[src/rtl/rf_wb_pkg.sv]
// Shared constants and types for the register-file write-back arbiter.
package rf_wb_pkg;
    localparam int REG_AW  = 5;
    localparam int REG_DW  = 32;
    localparam logic [REG_AW-1:0] REG_ZERO = 5'd0;
    localparam int GRANT_W = 2;

    typedef struct packed {
        logic [REG_AW-1:0] addr;
        logic [REG_DW-1:0] data;
    } wb_req_t;
endpackage

[src/rtl/rr_arbiter.sv]
// Round-robin arbiter: one-hot grant plus encoded index; the pointer only
// advances to the winner when the caller reports an actual transfer.
module rr_arbiter
    import rf_wb_pkg::*;
#(
    parameter int NUM_REQ = 2
) (
    input  logic               clk,
    input  logic               rst_n,
    input  logic [NUM_REQ-1:0] valid,
    input  logic               update,
    output logic [NUM_REQ-1:0] grant,
    output logic [GRANT_W-1:0] grantIdx,
    output logic               anyGrant
);
    logic [GRANT_W-1:0] rrPtr;

    // Search starts one past the last winner, so the last winner has lowest priority.
    always_comb begin
        grant    = '0;
        grantIdx = '0;
        anyGrant = 1'b0;
        for (int k = 1; k <= NUM_REQ; k++) begin
            for (int i = 0; i < NUM_REQ; i++) begin
                if (!anyGrant && valid[i] && (i == (int'(rrPtr) + k) % NUM_REQ)) begin
                    anyGrant    = 1'b1;
                    grant[i]    = 1'b1;
                    grantIdx    = GRANT_W'(i);
                end
            end
        end
    end

    always_ff @(posedge clk or negedge rst_n) begin
        if (!rst_n)
            rrPtr <= GRANT_W'(NUM_REQ - 1);
        else if (update)
            rrPtr <= grantIdx;
    end
endmodule

[src/rtl/rf_wb_arbiter.sv]
// Shares the RF write port between NUM_REQ write-back requesters via a one-entry
// registered write stage. Optional same-cycle read forwarding: RF_WB_BYPASS_EN.
module rf_wb_arbiter
    import rf_wb_pkg::*;
#(
    parameter int NUM_REQ = 2,
    parameter int AW      = REG_AW,
    parameter int DW      = REG_DW
) (
    input  logic                  clk,
    input  logic                  rst_n,
    input  logic [NUM_REQ-1:0]    req_valid,
    output logic [NUM_REQ-1:0]    req_ready,
    input  logic [NUM_REQ*AW-1:0] req_addr,
    input  logic [NUM_REQ*DW-1:0] req_data,
    input  logic                  wb_hold,
    output logic                  rf_we,
    output logic [AW-1:0]         rf_waddr,
    output logic [DW-1:0]         rf_wdata,
    output logic                  stage_valid,
    output logic [GRANT_W-1:0]    grant_id,
    output logic [15:0]           wr_count
`ifdef RF_WB_BYPASS_EN
   ,input  logic [AW-1:0]         rd_addr1,
    input  logic [AW-1:0]         rd_addr2,
    input  logic [DW-1:0]         rf_rdata1,
    input  logic [DW-1:0]         rf_rdata2,
    output logic [DW-1:0]         fwd_data1,
    output logic [DW-1:0]         fwd_data2
`endif
);
    logic [NUM_REQ-1:0] grant;
    logic [GRANT_W-1:0] grantIdx;
    logic               anyGrant;
    logic               canAccept;
    logic               retire;
    logic               xfer;
    logic [AW-1:0]      selAddr;
    logic [DW-1:0]      selData;

    assign canAccept = !stage_valid || !wb_hold;
    assign retire    = stage_valid && !wb_hold;
    assign xfer      = rst_n && canAccept && anyGrant;
    assign req_ready = (rst_n && canAccept) ? grant : '0;
    assign rf_we     = rst_n && retire && (rf_waddr != AW'(REG_ZERO));

    rr_arbiter #(.NUM_REQ(NUM_REQ)) uArb (
        .clk      (clk),
        .rst_n    (rst_n),
        .valid    (req_valid),
        .update   (xfer),
        .grant    (grant),
        .grantIdx (grantIdx),
        .anyGrant (anyGrant)
    );

    // One-hot AND-OR mux of the winning request's payload.
    always_comb begin
        selAddr = '0;
        selData = '0;
        for (int i = 0; i < NUM_REQ; i++) begin
            if (grant[i]) begin
                selAddr = selAddr | req_addr[i*AW +: AW];
                selData = selData | req_data[i*DW +: DW];
            end
        end
    end

    always_ff @(posedge clk or negedge rst_n) begin
        if (!rst_n) begin
            stage_valid <= 1'b0;
            rf_waddr    <= '0;
            rf_wdata    <= '0;
            grant_id    <= '0;
        end else if (xfer) begin
            stage_valid <= 1'b1;
            rf_waddr    <= selAddr;
            rf_wdata    <= selData;
            grant_id    <= grantIdx;
        end else if (retire) begin
            stage_valid <= 1'b0;
        end
    end

    always_ff @(posedge clk or negedge rst_n) begin
        if (!rst_n)
            wr_count <= '0;
        else if (rf_we)
            wr_count <= wr_count + 16'd1;
    end

`ifdef RF_WB_BYPASS_EN
    // rf_we already excludes register 0, so it is never forwarded.
    assign fwd_data1 = (rf_we && (rd_addr1 == rf_waddr)) ? rf_wdata : rf_rdata1;
    assign fwd_data2 = (rf_we && (rd_addr2 == rf_waddr)) ? rf_wdata : rf_rdata2;
`endif
endmodule
[config.mk]
export PLATFORM = ihp-sg13g2
export DESIGN_NAME = rf_wb_arbiter
export DESIGN_NICKNAME = d
export VERILOG_FILES = /design/src/rtl/rf_wb_pkg.sv /design/src/rtl/rr_arbiter.sv /design/src/rtl/rf_wb_arbiter.sv
export SDC_FILE = /design/constraint.sdc
export NUM_CORES = 1
export LEC_CHECK = 0
export ABC_AREA = 0
export CAP_MARGIN = 10
export CORE_ASPECT_RATIO = 1.1
export CORE_MARGIN = 22
export CORE_UTILIZATION = 29
export DETAILED_ROUTE_END_ITERATION = 8
export DONT_BUFFER_PORTS = 1
export GPL_TIMING_DRIVEN = 0
export PLACE_DENSITY_LB_ADDON = 0.1
export SLEW_MARGIN = 20
export SYNTH_ARGS = -nofsm -noshare
export SYNTH_HDL_FRONTEND = slang
export SYNTH_SLANG_ARGS = --single-unit
[constraint.sdc]
create_clock -name clk -period 1 [get_ports clk]
set_input_delay 0.2 -clock clk [delete_from_list [all_inputs] [get_ports clk]]
set_output_delay 0.2 -clock clk [all_outputs]
set_load 0.1 [all_outputs]
==> results of run 1 <==
## critical path: stages (launching register included)
cell,delay [ps]
dfrbpq_2,350
nand3b_1,160
a21o_2,190
buf_8,90
buf_16,70
buf_1,70
nor4_2,120
xor2_1,120
## state kept, by name (all words and copies together), names as in the netlist
| signal | cells |
|---|---|
| rf_wdata | 32 |
| wr_count | 16 |
| rf_waddr | 5 |
| grant_id | 1 |
| stage_valid | 1 |
| uArb.rrPtr | 1 |
## power by group through the flow
stage / Clock [mW] / Sequential [mW] / Combinational [mW]
6_report: 0.923 / 5.00 / 0.822
5_1_grt: 1.05 / 5.04 / 0.898
4_1_cts: 0.975 / 5.01 / 0.761
3_5_place_dp: 0 / 5.05 / 0.521
3_3_place_gp: 0 / 5.05 / 0.477
2_1_floorplan: 0 / 4.92 / 0.388
## per-layer routing
layer / up-vias / wire, um / GRT usage (%)
Metal5: - / 0 / 0
Metal4: 0 / 51 / 0
Metal3: 15 / 5770 / 9.77
Metal2: 919 / 6850 / 14.7
Metal1: 1047 / - / -
## per-stage QoR
stage / hold WS (ps) / TNS [ps] / worst slack (ps) / total power, mW
floorplan: 297 / -1730 / -195 / 5.31
global placement: 312 / -10210 / -368 / 5.53
detailed placement: 316 / -23560 / -631 / 5.57
CTS: 63.0 / -11560 / -314 / 6.75
global route: 38.8 / -13100 / -399 / 6.99
finish: 55.9 / -8950 / -307 / 6.74
## kinds of logic (layout without fill, tap and decap cells)
group                  Yosys count  after routing  share of synthesized area (%)
XOR/XNOR                        16             16                           5.04
other                            1              1                          0.158
AO/OA/AOI/OAI                   78             78                           17.1
AND/OR/NAND/NOR                 71             71                           14.1
flip-flops                      56             56                           59.6
buffers and inverters           26             85                           3.98
## worst paths after layout
check / cells after the start / end
worst min register to register: 1 / uArb.rrPtr[0]
worst max-delay path: 7 / wr_count[8]
min in group clk: 2 / rf_wdata[0]
worst min-delay path: 0 / uArb.rrPtr[0]
max in group asynchronous: 0 / wr_count[1]
worst max register to register: 7 / wr_count[8]
## layout by cell type, fill, tap and decap left out, drive strengths merged
cell / count
nand2: 42
or3: 1
nand4: 3
dfrbpq: 56
nor3: 3
a21oi: 2
nand2b: 1
nand3: 7
nand3b: 1
xnor2: 9
and3: 3
nor4: 8
and2: 1
a221oi: 1
inv: 6
or2: 1
o21ai: 36
xor2: 7
tielo: 1
buf: 79
a22oi: 36
a21o: 3
## area by class of cell
class	instances	area (um^2)
Clock buffer	16	181
Inverter	6	61.7
Timing Repair Buffer	47	947
Tie cell	1	7.26
Sequential cell	56	2780
Fill cell	950	9340
Buffer	16	319
Multi-Input combinational cell	165	1780
## timing repair
action	4_1_cts	5_1_grt
hold endpoints to repair	0	0
cloned	0	0
pin swaps	24	35
setup endpoints to repair	59	61
resized for setup	89	25
setup buffers	20	10
==> impl_metrics.env, run 1 <==
export IMPL_crit_path_start_kind="flip-flop"
export IMPL_status="finished with violations"
export IMPL_cp_end_kind="flip-flop"
export IMPL_synth_ff_latch_count=56
export IMPL_swShare_pct=35.0
export IMPL_final_area_um2=6080
export IMPL_ys_warn_count=1
export IMPL_startpoint="stage_valid"
export IMPL_p_sw_mw=2.36
export IMPL_synth_top_cell_area_share_pct=59.6
export IMPL_max_vdd_ir_drop_uv=8570
export IMPL_synth_nets=327
export IMPL_cts_made_buffers=9
export IMPL_syn2layout_area_growth_pct=32.0
export IMPL_drtIter0Drc=75
export IMPL_dr_pass1_iters=4
export IMPL_diodes=0
export IMPL_dp_cells=264
export IMPL_dieArea_um2=28900
export IMPL_rsz0062_at_grt="yes"
export IMPL_hold_buffers=0
export IMPL_htreeDepth=3
export IMPL_finalCoreUtilization_pct=39.4
export IMPL_taps=0
export IMPL_gr_total_overflow=0
export IMPL_p_per_area_nw_per_um2=1110
export IMPL_synth_common_cells="dfrbpq_1, nand2_1, a22oi_1, o21ai_1, buf_1"
export IMPL_clock_latency_ps=240
export IMPL_fmaxAchievable_mhz=765
export IMPL_p_int_mw=4.38
export IMPL_placementRows=34
export IMPL_cts_clk_slew_worst_paths_ps=60
export IMPL_timing_final_max_slew_violations=0
export IMPL_synth_most_common_cell="dfrbpq_1"
export IMPL_regToRegStartpoint="stage_valid"
export IMPL_max_slew_margin_pct=81.0
export IMPL_syn_area_um2=4610
export IMPL_cts_tree="done"
export IMPL_period_needed_ps=1310
export IMPL_cts_buffer_depth=2
export IMPL_drv_fanout=0
export IMPL_setup_slack_ps=-307
export IMPL_io_buffers=0
export IMPL_dr_total_vias=1981
export IMPL_max_slew_worst_pin_slew_ps=476
export IMPL_leakage_nw=630
export IMPL_dpl_cell_area_um2=4810
export IMPL_drive_gt1_share_pct=33.9
export IMPL_grt_pass1_vias=2170
export IMPL_finalHoldViolCount=0
export IMPL_grt_start_max_net_pins=61
export IMPL_drcViolationCount=0
export IMPL_vias_per_cell=6.45
export IMPL_violations="negative setup slack"
export IMPL_yosysTopAreaCell="dfrbpq_1"
export IMPL_nets=381
export IMPL_synth_area_per_cell_um2=18.6
export IMPL_gr_usage_all_layers_pct=5.98
export IMPL_synth_area_leaders="dfrbpq_1, a22oi_1, o21ai_1"
export IMPL_antenna_found_initial=0
export IMPL_pwr_share_comb_pct=12.2
export IMPL_core_um2=15400
export IMPL_grt_pass1_wl_mm=18.0
export IMPL_worstHoldPathType="primary input to async pin"
export IMPL_path_class="flip-flop to flip-flop"
export IMPL_die_h_um=176
export IMPL_period_share_pct=131
export IMPL_max_cap_viol_count=0
export IMPL_synthCells=248
export IMPL_cts_sinks=56
export IMPL_power_frac_seq_pct=74.1
export IMPL_wl_per_cell_um=41.3
export IMPL_final_antenna_net_count=0
export IMPL_dp_hpwl_mm=9.81
export IMPL_wirelength_mm=12.7
export IMPL_gp_congestion=0.572
export IMPL_cp_required_ps=1110
export IMPL_cp_arrival_ps=1420
export IMPL_r2r_slack_ps=-310
export IMPL_synth_ff_type="dfrbpq_1"
export IMPL_seq_area_frac_synth_pct=59.6
export IMPL_clk_root_buffer_cell="buf_4"
export IMPL_initial_core_util_pct=29.9
export IMPL_setup_viol=58
export IMPL_dieWidth_um=164
export IMPL_skew_ps=8.78
export IMPL_final_cells=307
export IMPL_cp_max_fo=7
export IMPL_p_clk_share_pct=13.7
export IMPL_synth_distinct_cells=24
export IMPL_num_io_pins=138
No activity file was read; power rests on OpenSTA's default activity.
==> run 2, diff against run 1 <==
Settings changed: CORE_ASPECT_RATIO 1.1 to default.
Clock period 1 ns to 1.2 ns, I/O delays scaled along.
==> run 2 against run 1 <==
  * The run still ends with negative setup slack unresolved
  * Critical endpoint is now rf_we
  * Sequential power decreased by 17%
  * Largest power group unchanged
  * Global-route usage is essentially flat
  * Critical path depth is 4 lower
  * Clock skew down 3.6 ps
  * Clock power is 16% lower
  * Register-to-register slack improved by 230 ps
  * Core utilization decreased by 2.3 points
  * Combinational power is 23% lower
  * Non-clock buffer count decreased by 8
  * Critical path type is now flip-flop to output port
  * First-iteration DRC count is 21% higher
==> impl_metrics.env, run 2 (synthesis gave the netlist of run 1 again) <==
export IMPL_status="finished with violations"
export IMPL_violations="negative setup slack"
export IMPL_cp_end_kind="output port"
export IMPL_skew_ps=5.22
export IMPL_drtIter0Drc=91
export IMPL_antenna_found_initial=0
export IMPL_wl_metal2_mm=6.70
export IMPL_drv_fanout=0
export IMPL_final_cells=299
export IMPL_gp_congestion=0.573
export IMPL_hold_buffers=0
export IMPL_crit_path_start_kind="flip-flop"
export IMPL_cts_made_buffers=9
export IMPL_rsz0062_at_grt="yes"
export IMPL_dr_pass1_iters=4
export IMPL_path_cells="nor4_2, a21o_2, inv_8"
export IMPL_cp_max_fo=6
export IMPL_cts_clk_slew_worst_paths_ps=60
export IMPL_io_buffers=0
export IMPL_r2r_slack_ps=-80
export IMPL_drcViolationCount=0
export IMPL_vias_per_cell=6.61
export IMPL_worstHoldPathType="primary input to async pin"
export IMPL_gr_usage_all_layers_pct=6.01
export IMPL_fillCellCount=985
export IMPL_diodes=0
export IMPL_cts_sinks=56
export IMPL_critical_path_slowest_cell="dfrbpq_2"
export IMPL_core_um2=15700
export IMPL_cp_arrival_ps=1060
export IMPL_syn2layout_area_growth_pct=26.5
export IMPL_htreeDepth=3
export IMPL_dp_cells=266
export IMPL_dr_total_vias=1977
export IMPL_fmaxAchievable_mhz=771
export IMPL_final_cell_mix="dfrbpq_1, a22oi_1, o21ai_1, buf_1, nand2_1"
export IMPL_final_common_cell="dfrbpq_1"
export IMPL_setup_slack_ps=-97.0
export IMPL_final_area_um2=5830
export IMPL_regToRegStartpoint="stage_valid"
export IMPL_initial_core_util_pct=29.4
export IMPL_cp_required_ps=960
export IMPL_taps=0
export IMPL_top_register="rf_wdata"
export IMPL_worstReg2RegEnd="wr_count[14]"
export IMPL_dp_hpwl_mm=9.86
export IMPL_leakage_nw=655
export IMPL_path_class="flip-flop to output port"
export IMPL_p_per_area_nw_per_um2=955
export IMPL_cpPeakStageDelay_ps=330
export IMPL_num_io_pins=138
export IMPL_grt_pass1_vias=2213
export IMPL_largest_reg_flops=32
export IMPL_dpl_cell_area_um2=4770
export IMPL_die_h_um=170
export IMPL_final_antenna_net_count=0
export IMPL_wl_metal4_um=26
export IMPL_period_needed_ps=1300
export IMPL_finalCoreUtilization_pct=37.1
export IMPL_grt_pass1_wl_mm=18.2
export IMPL_grt_start_max_net_pins=61
export IMPL_clk_root_buffer_cell="buf_4"
export IMPL_ff2ff_path_depth=6
export IMPL_placementRows=33
export IMPL_gr_total_overflow=0
export IMPL_timing_final_max_slew_violations=0
export IMPL_reg_top3="rf_wdata: 32 flops, wr_count: 16 flops, rf_waddr: 5 flops"
export IMPL_dieArea_um2=28900
export IMPL_clock_latency_ps=240
export IMPL_metal3_length_mm=6.02
export IMPL_fin_total_pwr_mw=5.57
export IMPL_max_vdd_ir_drop_uv=26900
export IMPL_nets=373
export IMPL_wl_per_cell_um=42.6
export IMPL_dieWidth_um=170
export IMPL_period_share_pct=108
export IMPL_max_slew_worst_pin_slew_ps=514
export IMPL_setup_viol=10
export IMPL_cts_tree="done"
export IMPL_cts_buffer_depth=2
export IMPL_max_cap_viol_count=0
export IMPL_max_slew_margin_pct=79.5
export IMPL_drive_gt1_share_pct=34.4
export IMPL_finalHoldViolCount=0
export IMPL_wirelength_mm=12.7
[run 2: critical path, delay by kind of cell, from the launching register on]
kind,cells,cell delay (ps)
DFF,1,330
AOI/OAI and AO/OA,1,210
and+or+nand+nor,1,190
buffers and inverters,1,90
[run 2: per-layer routing]
| metal | vias up | part of all wire, % | global-route usage, % |
|---|---|---|---|
| Metal1 | 1029 | - | - |
| Metal3 | 12 | 47 | 10.3 |
| Metal4 | 0 | 0.20 | 0 |
| Metal2 | 936 | 53 | 14.2 |
| Metal5 | - | 0 | 0 |
[run 2: area by class of cell]
| type | count | area [um^2] | share of cell area, % |
|---|---|---|---|
| Tie cell | 1 | 7.26 | 0.125 |
| Clock buffer | 16 | 181 | 3.11 |
| Inverter | 6 | 45.4 | 0.779 |
| Buffer | 18 | 325 | 5.57 |
| Multi-Input combinational cell | 165 | 1820 | 31.2 |
| Sequential cell | 56 | 2780 | 47.6 |
| Timing Repair Buffer | 37 | 675 | 11.6 |
[run 2: how the worst max path moves through the flow]
stage	startpoint	end	slack (ps)	depth (start not counted)
floorplan	req_valid[0]	grant_id[0]	4	5
global placement	stage_valid	rf_wdata[27]	-190	6
detailed placement	stage_valid	rf_wdata[30]	-490	8
CTS	rf_waddr[3]	rf_we	-120	3
global route	rf_waddr[0]	rf_we	-180	3
finish	rf_waddr[3]	rf_we	-100	3
[run 2: report_power, final]
| part | internal [mW] | switching [mW] |
|---|---|---|
| clock network | 0.343 | 0.430 |
| logic | 0.331 | 0.301 |
| registers | 2.93 | 1.23 |
| total | 3.60 | 1.97 |
[run 2: what timing repair did]
item	4_1_cts	5_1_grt
gates resized for setup	43	71
endpoints found under the setup margin	55	49
setup buffers	11	9
hold endpoints to repair	0	0
pin swaps	15	10
[run 2: per-stage QoR]
stage | setup TNS, ps | hold slack [ps] | worst slack, ps
after floorplan | 0 | 301 | 3.52
final | -565 | 104 | -97.0
after CTS | -682 | 117 | -125
after global routing | -2100 | 89.6 | -180
after global placement | -7320 | 309 | -195
after detailed placement | -11420 | 316 | -487
==> run 3, diff against run 2 <==
Settings changed: RECOVER_POWER from default to 100.
==> run 3 against run 2 <==
  * The run still ends with negative setup slack unresolved
  * Die area stayed put
  * Fmax stayed put
  * Non-clock buffer count unchanged
  * Worst setup slack stayed put
  * Highest routed layer unchanged
  * Critical path type unchanged
  * Final cell count unchanged
  * Combinational power hardly changed
  * Largest cell class unchanged
==> impl_metrics.env, run 3 (synthesis gave the netlist of run 1 again) <==
export IMPL_path_class="flip-flop to output port"
export IMPL_cts_tree="done"
export IMPL_dieWidth_um=170
export IMPL_top_register="rf_wdata"
export IMPL_grt_start_max_net_pins=61
export IMPL_p_sw_mw=1.97
export IMPL_skew_ps=5.22
export IMPL_wl_per_cell_um=42.6
export IMPL_die_h_um=170
export IMPL_cts_sinks=56
export IMPL_final_cell_mix="dfrbpq_1, a22oi_1, o21ai_1, buf_1, nand2_1"
export IMPL_max_slew_worst_pin_slew_ps=514
export IMPL_vias_per_cell=6.61
export IMPL_regToRegStartpoint="stage_valid"
export IMPL_finalCoreUtilization_pct=37.1
export IMPL_drv_fanout=0
export IMPL_swShare_pct=35.3
export IMPL_period_needed_ps=1300
export IMPL_final_common_cell="dfrbpq_1"
export IMPL_setup_viol=11
export IMPL_max_vdd_ir_drop_uv=26900
export IMPL_cp_required_ps=960
export IMPL_cp_arrival_ps=1060
export IMPL_antenna_found_initial=0
export IMPL_gr_usage_all_layers_pct=6.01
export IMPL_final_antenna_net_count=0
export IMPL_core_um2=15700
export IMPL_rsz0062_at_grt="yes"
export IMPL_placementRows=33
export IMPL_diodes=0
export IMPL_wirelength_mm=12.7
export IMPL_drcViolationCount=0
export IMPL_max_slew_margin_pct=79.5
export IMPL_status="finished with violations"
export IMPL_grt_pass1_vias=2213
export IMPL_period_share_pct=108
export IMPL_dr_pass1_iters=4
export IMPL_p_int_mw=3.60
export IMPL_gr_total_overflow=0
export IMPL_clk_root_buffer_cell="buf_4"
export IMPL_cts_clk_slew_worst_paths_ps=60
export IMPL_syn2layout_area_growth_pct=26.4
export IMPL_dr_total_vias=1977
export IMPL_cp_end_kind="output port"
export IMPL_clock_latency_ps=240
export IMPL_ff2ff_path_depth=6
export IMPL_power_frac_seq_pct=74.7
export IMPL_largest_reg_flops=32
export IMPL_setup_slack_ps=-97.0
export IMPL_hold_ws_ps=104
export IMPL_finalSetupTns_ps=-595
export IMPL_grt_pass1_wl_mm=18.2
export IMPL_pwr_share_comb_pct=11.4
export IMPL_worstReg2RegEnd="wr_count[14]"
export IMPL_cts_buffer_depth=2
export IMPL_violations="negative setup slack"
export IMPL_drtIter0Drc=91
export IMPL_io_buffers=0
export IMPL_r2r_slack_ps=-80
export IMPL_fin_total_pwr_mw=5.57
export IMPL_timing_final_max_slew_violations=0
export IMPL_num_io_pins=138
export IMPL_fillCellCount=986
export IMPL_cts_made_buffers=9
export IMPL_worstHoldPathType="primary input to async pin"
export IMPL_htreeDepth=3
export IMPL_initial_core_util_pct=29.4
export IMPL_dp_slack_ps=-487
export IMPL_crit_path_start_kind="flip-flop"
export IMPL_p_per_area_nw_per_um2=956
export IMPL_gp_congestion=0.573
export IMPL_dieArea_um2=28900
export IMPL_p_clk_share_pct=13.9
export IMPL_reg_top3="rf_wdata: 32 flops, wr_count: 16 flops, rf_waddr: 5 flops"
export IMPL_fmaxAchievable_mhz=771
export IMPL_leakage_nw=655
export IMPL_max_cap_viol_count=0
export IMPL_dp_hpwl_mm=9.86
export IMPL_taps=0
export IMPL_cp_max_fo=6
export IMPL_nets=373
export IMPL_finalHoldViolCount=0
export IMPL_hold_buffers=0
export IMPL_drive_gt1_share_pct=34.1
## run 3: cell count changes in the layout (fill, tap and decap cells not counted)
cell | before | now
dfrbpq_1 | 38 | 39
dfrbpq_2 | 18 | 17
## run 3: metrics by stage
stage               area (um^2)  instances
floorplan                  4640        248
global placement           4640        248
detailed placement         4770        266
CTS                        5220        290
global route               5820        299
finish                     5820        299
## run 3: routing by layer
metal / share of wire (%) / vias up / global-route usage, % / wire length, um
Metal5: 0 / - / 0 / 0
Metal4: 0.20 / 0 / 0 / 26
Metal3: 47 / 12 / 10.3 / 6020
Metal2: 53 / 936 / 14.2 / 6700
Metal1: - / 1029 / - / -
## run 3: final cells by class
| class | count | area [um^2] | share of cell area (%) |
|---|---|---|---|
| Inverter | 6 | 45.4 | 0.779 |
| Tie cell | 1 | 7.26 | 0.125 |
| Multi-Input combinational cell | 165 | 1820 | 31.2 |
| Timing Repair Buffer | 37 | 675 | 11.6 |
| Buffer | 18 | 325 | 5.58 |
| Clock buffer | 16 | 181 | 3.12 |
| Sequential cell | 56 | 2770 | 47.6 |
## run 3: timing repair
action	CTS	global route
setup endpoints to repair	55	49
setup buffers	11	9
pin swaps	15	10
gates resized for setup	43	71
## run 3: critical path, cell delays in order, from the launching register on
cell and delay, ps:
dfrbpq_2 330, nor4_2 190, a21o_2 210, inv_8 90
## run 3: worst max-delay path by stage
stage	start	end	slack, ps
after detailed placement	stage_valid	rf_wdata[30]	-490
final	rf_waddr[3]	rf_we	-100
after floorplan	req_valid[0]	grant_id[0]	4
after CTS	rf_waddr[3]	rf_we	-120
after global routing	rf_waddr[0]	rf_we	-180
after global placement	stage_valid	rf_wdata[27]	-190
## run 3: power groups by stage
| stage | Sequential, mW | Combinational [mW] | Clock [mW] |
|---|---|---|---|
| floorplan | 4.10 | 0.311 | 0 |
| global placement | 4.20 | 0.389 | 0 |
| detailed placement | 4.20 | 0.427 | 0 |
| CTS | 4.17 | 0.478 | 0.818 |
| global route | 4.20 | 0.701 | 0.874 |
| finish | 4.16 | 0.633 | 0.773 |
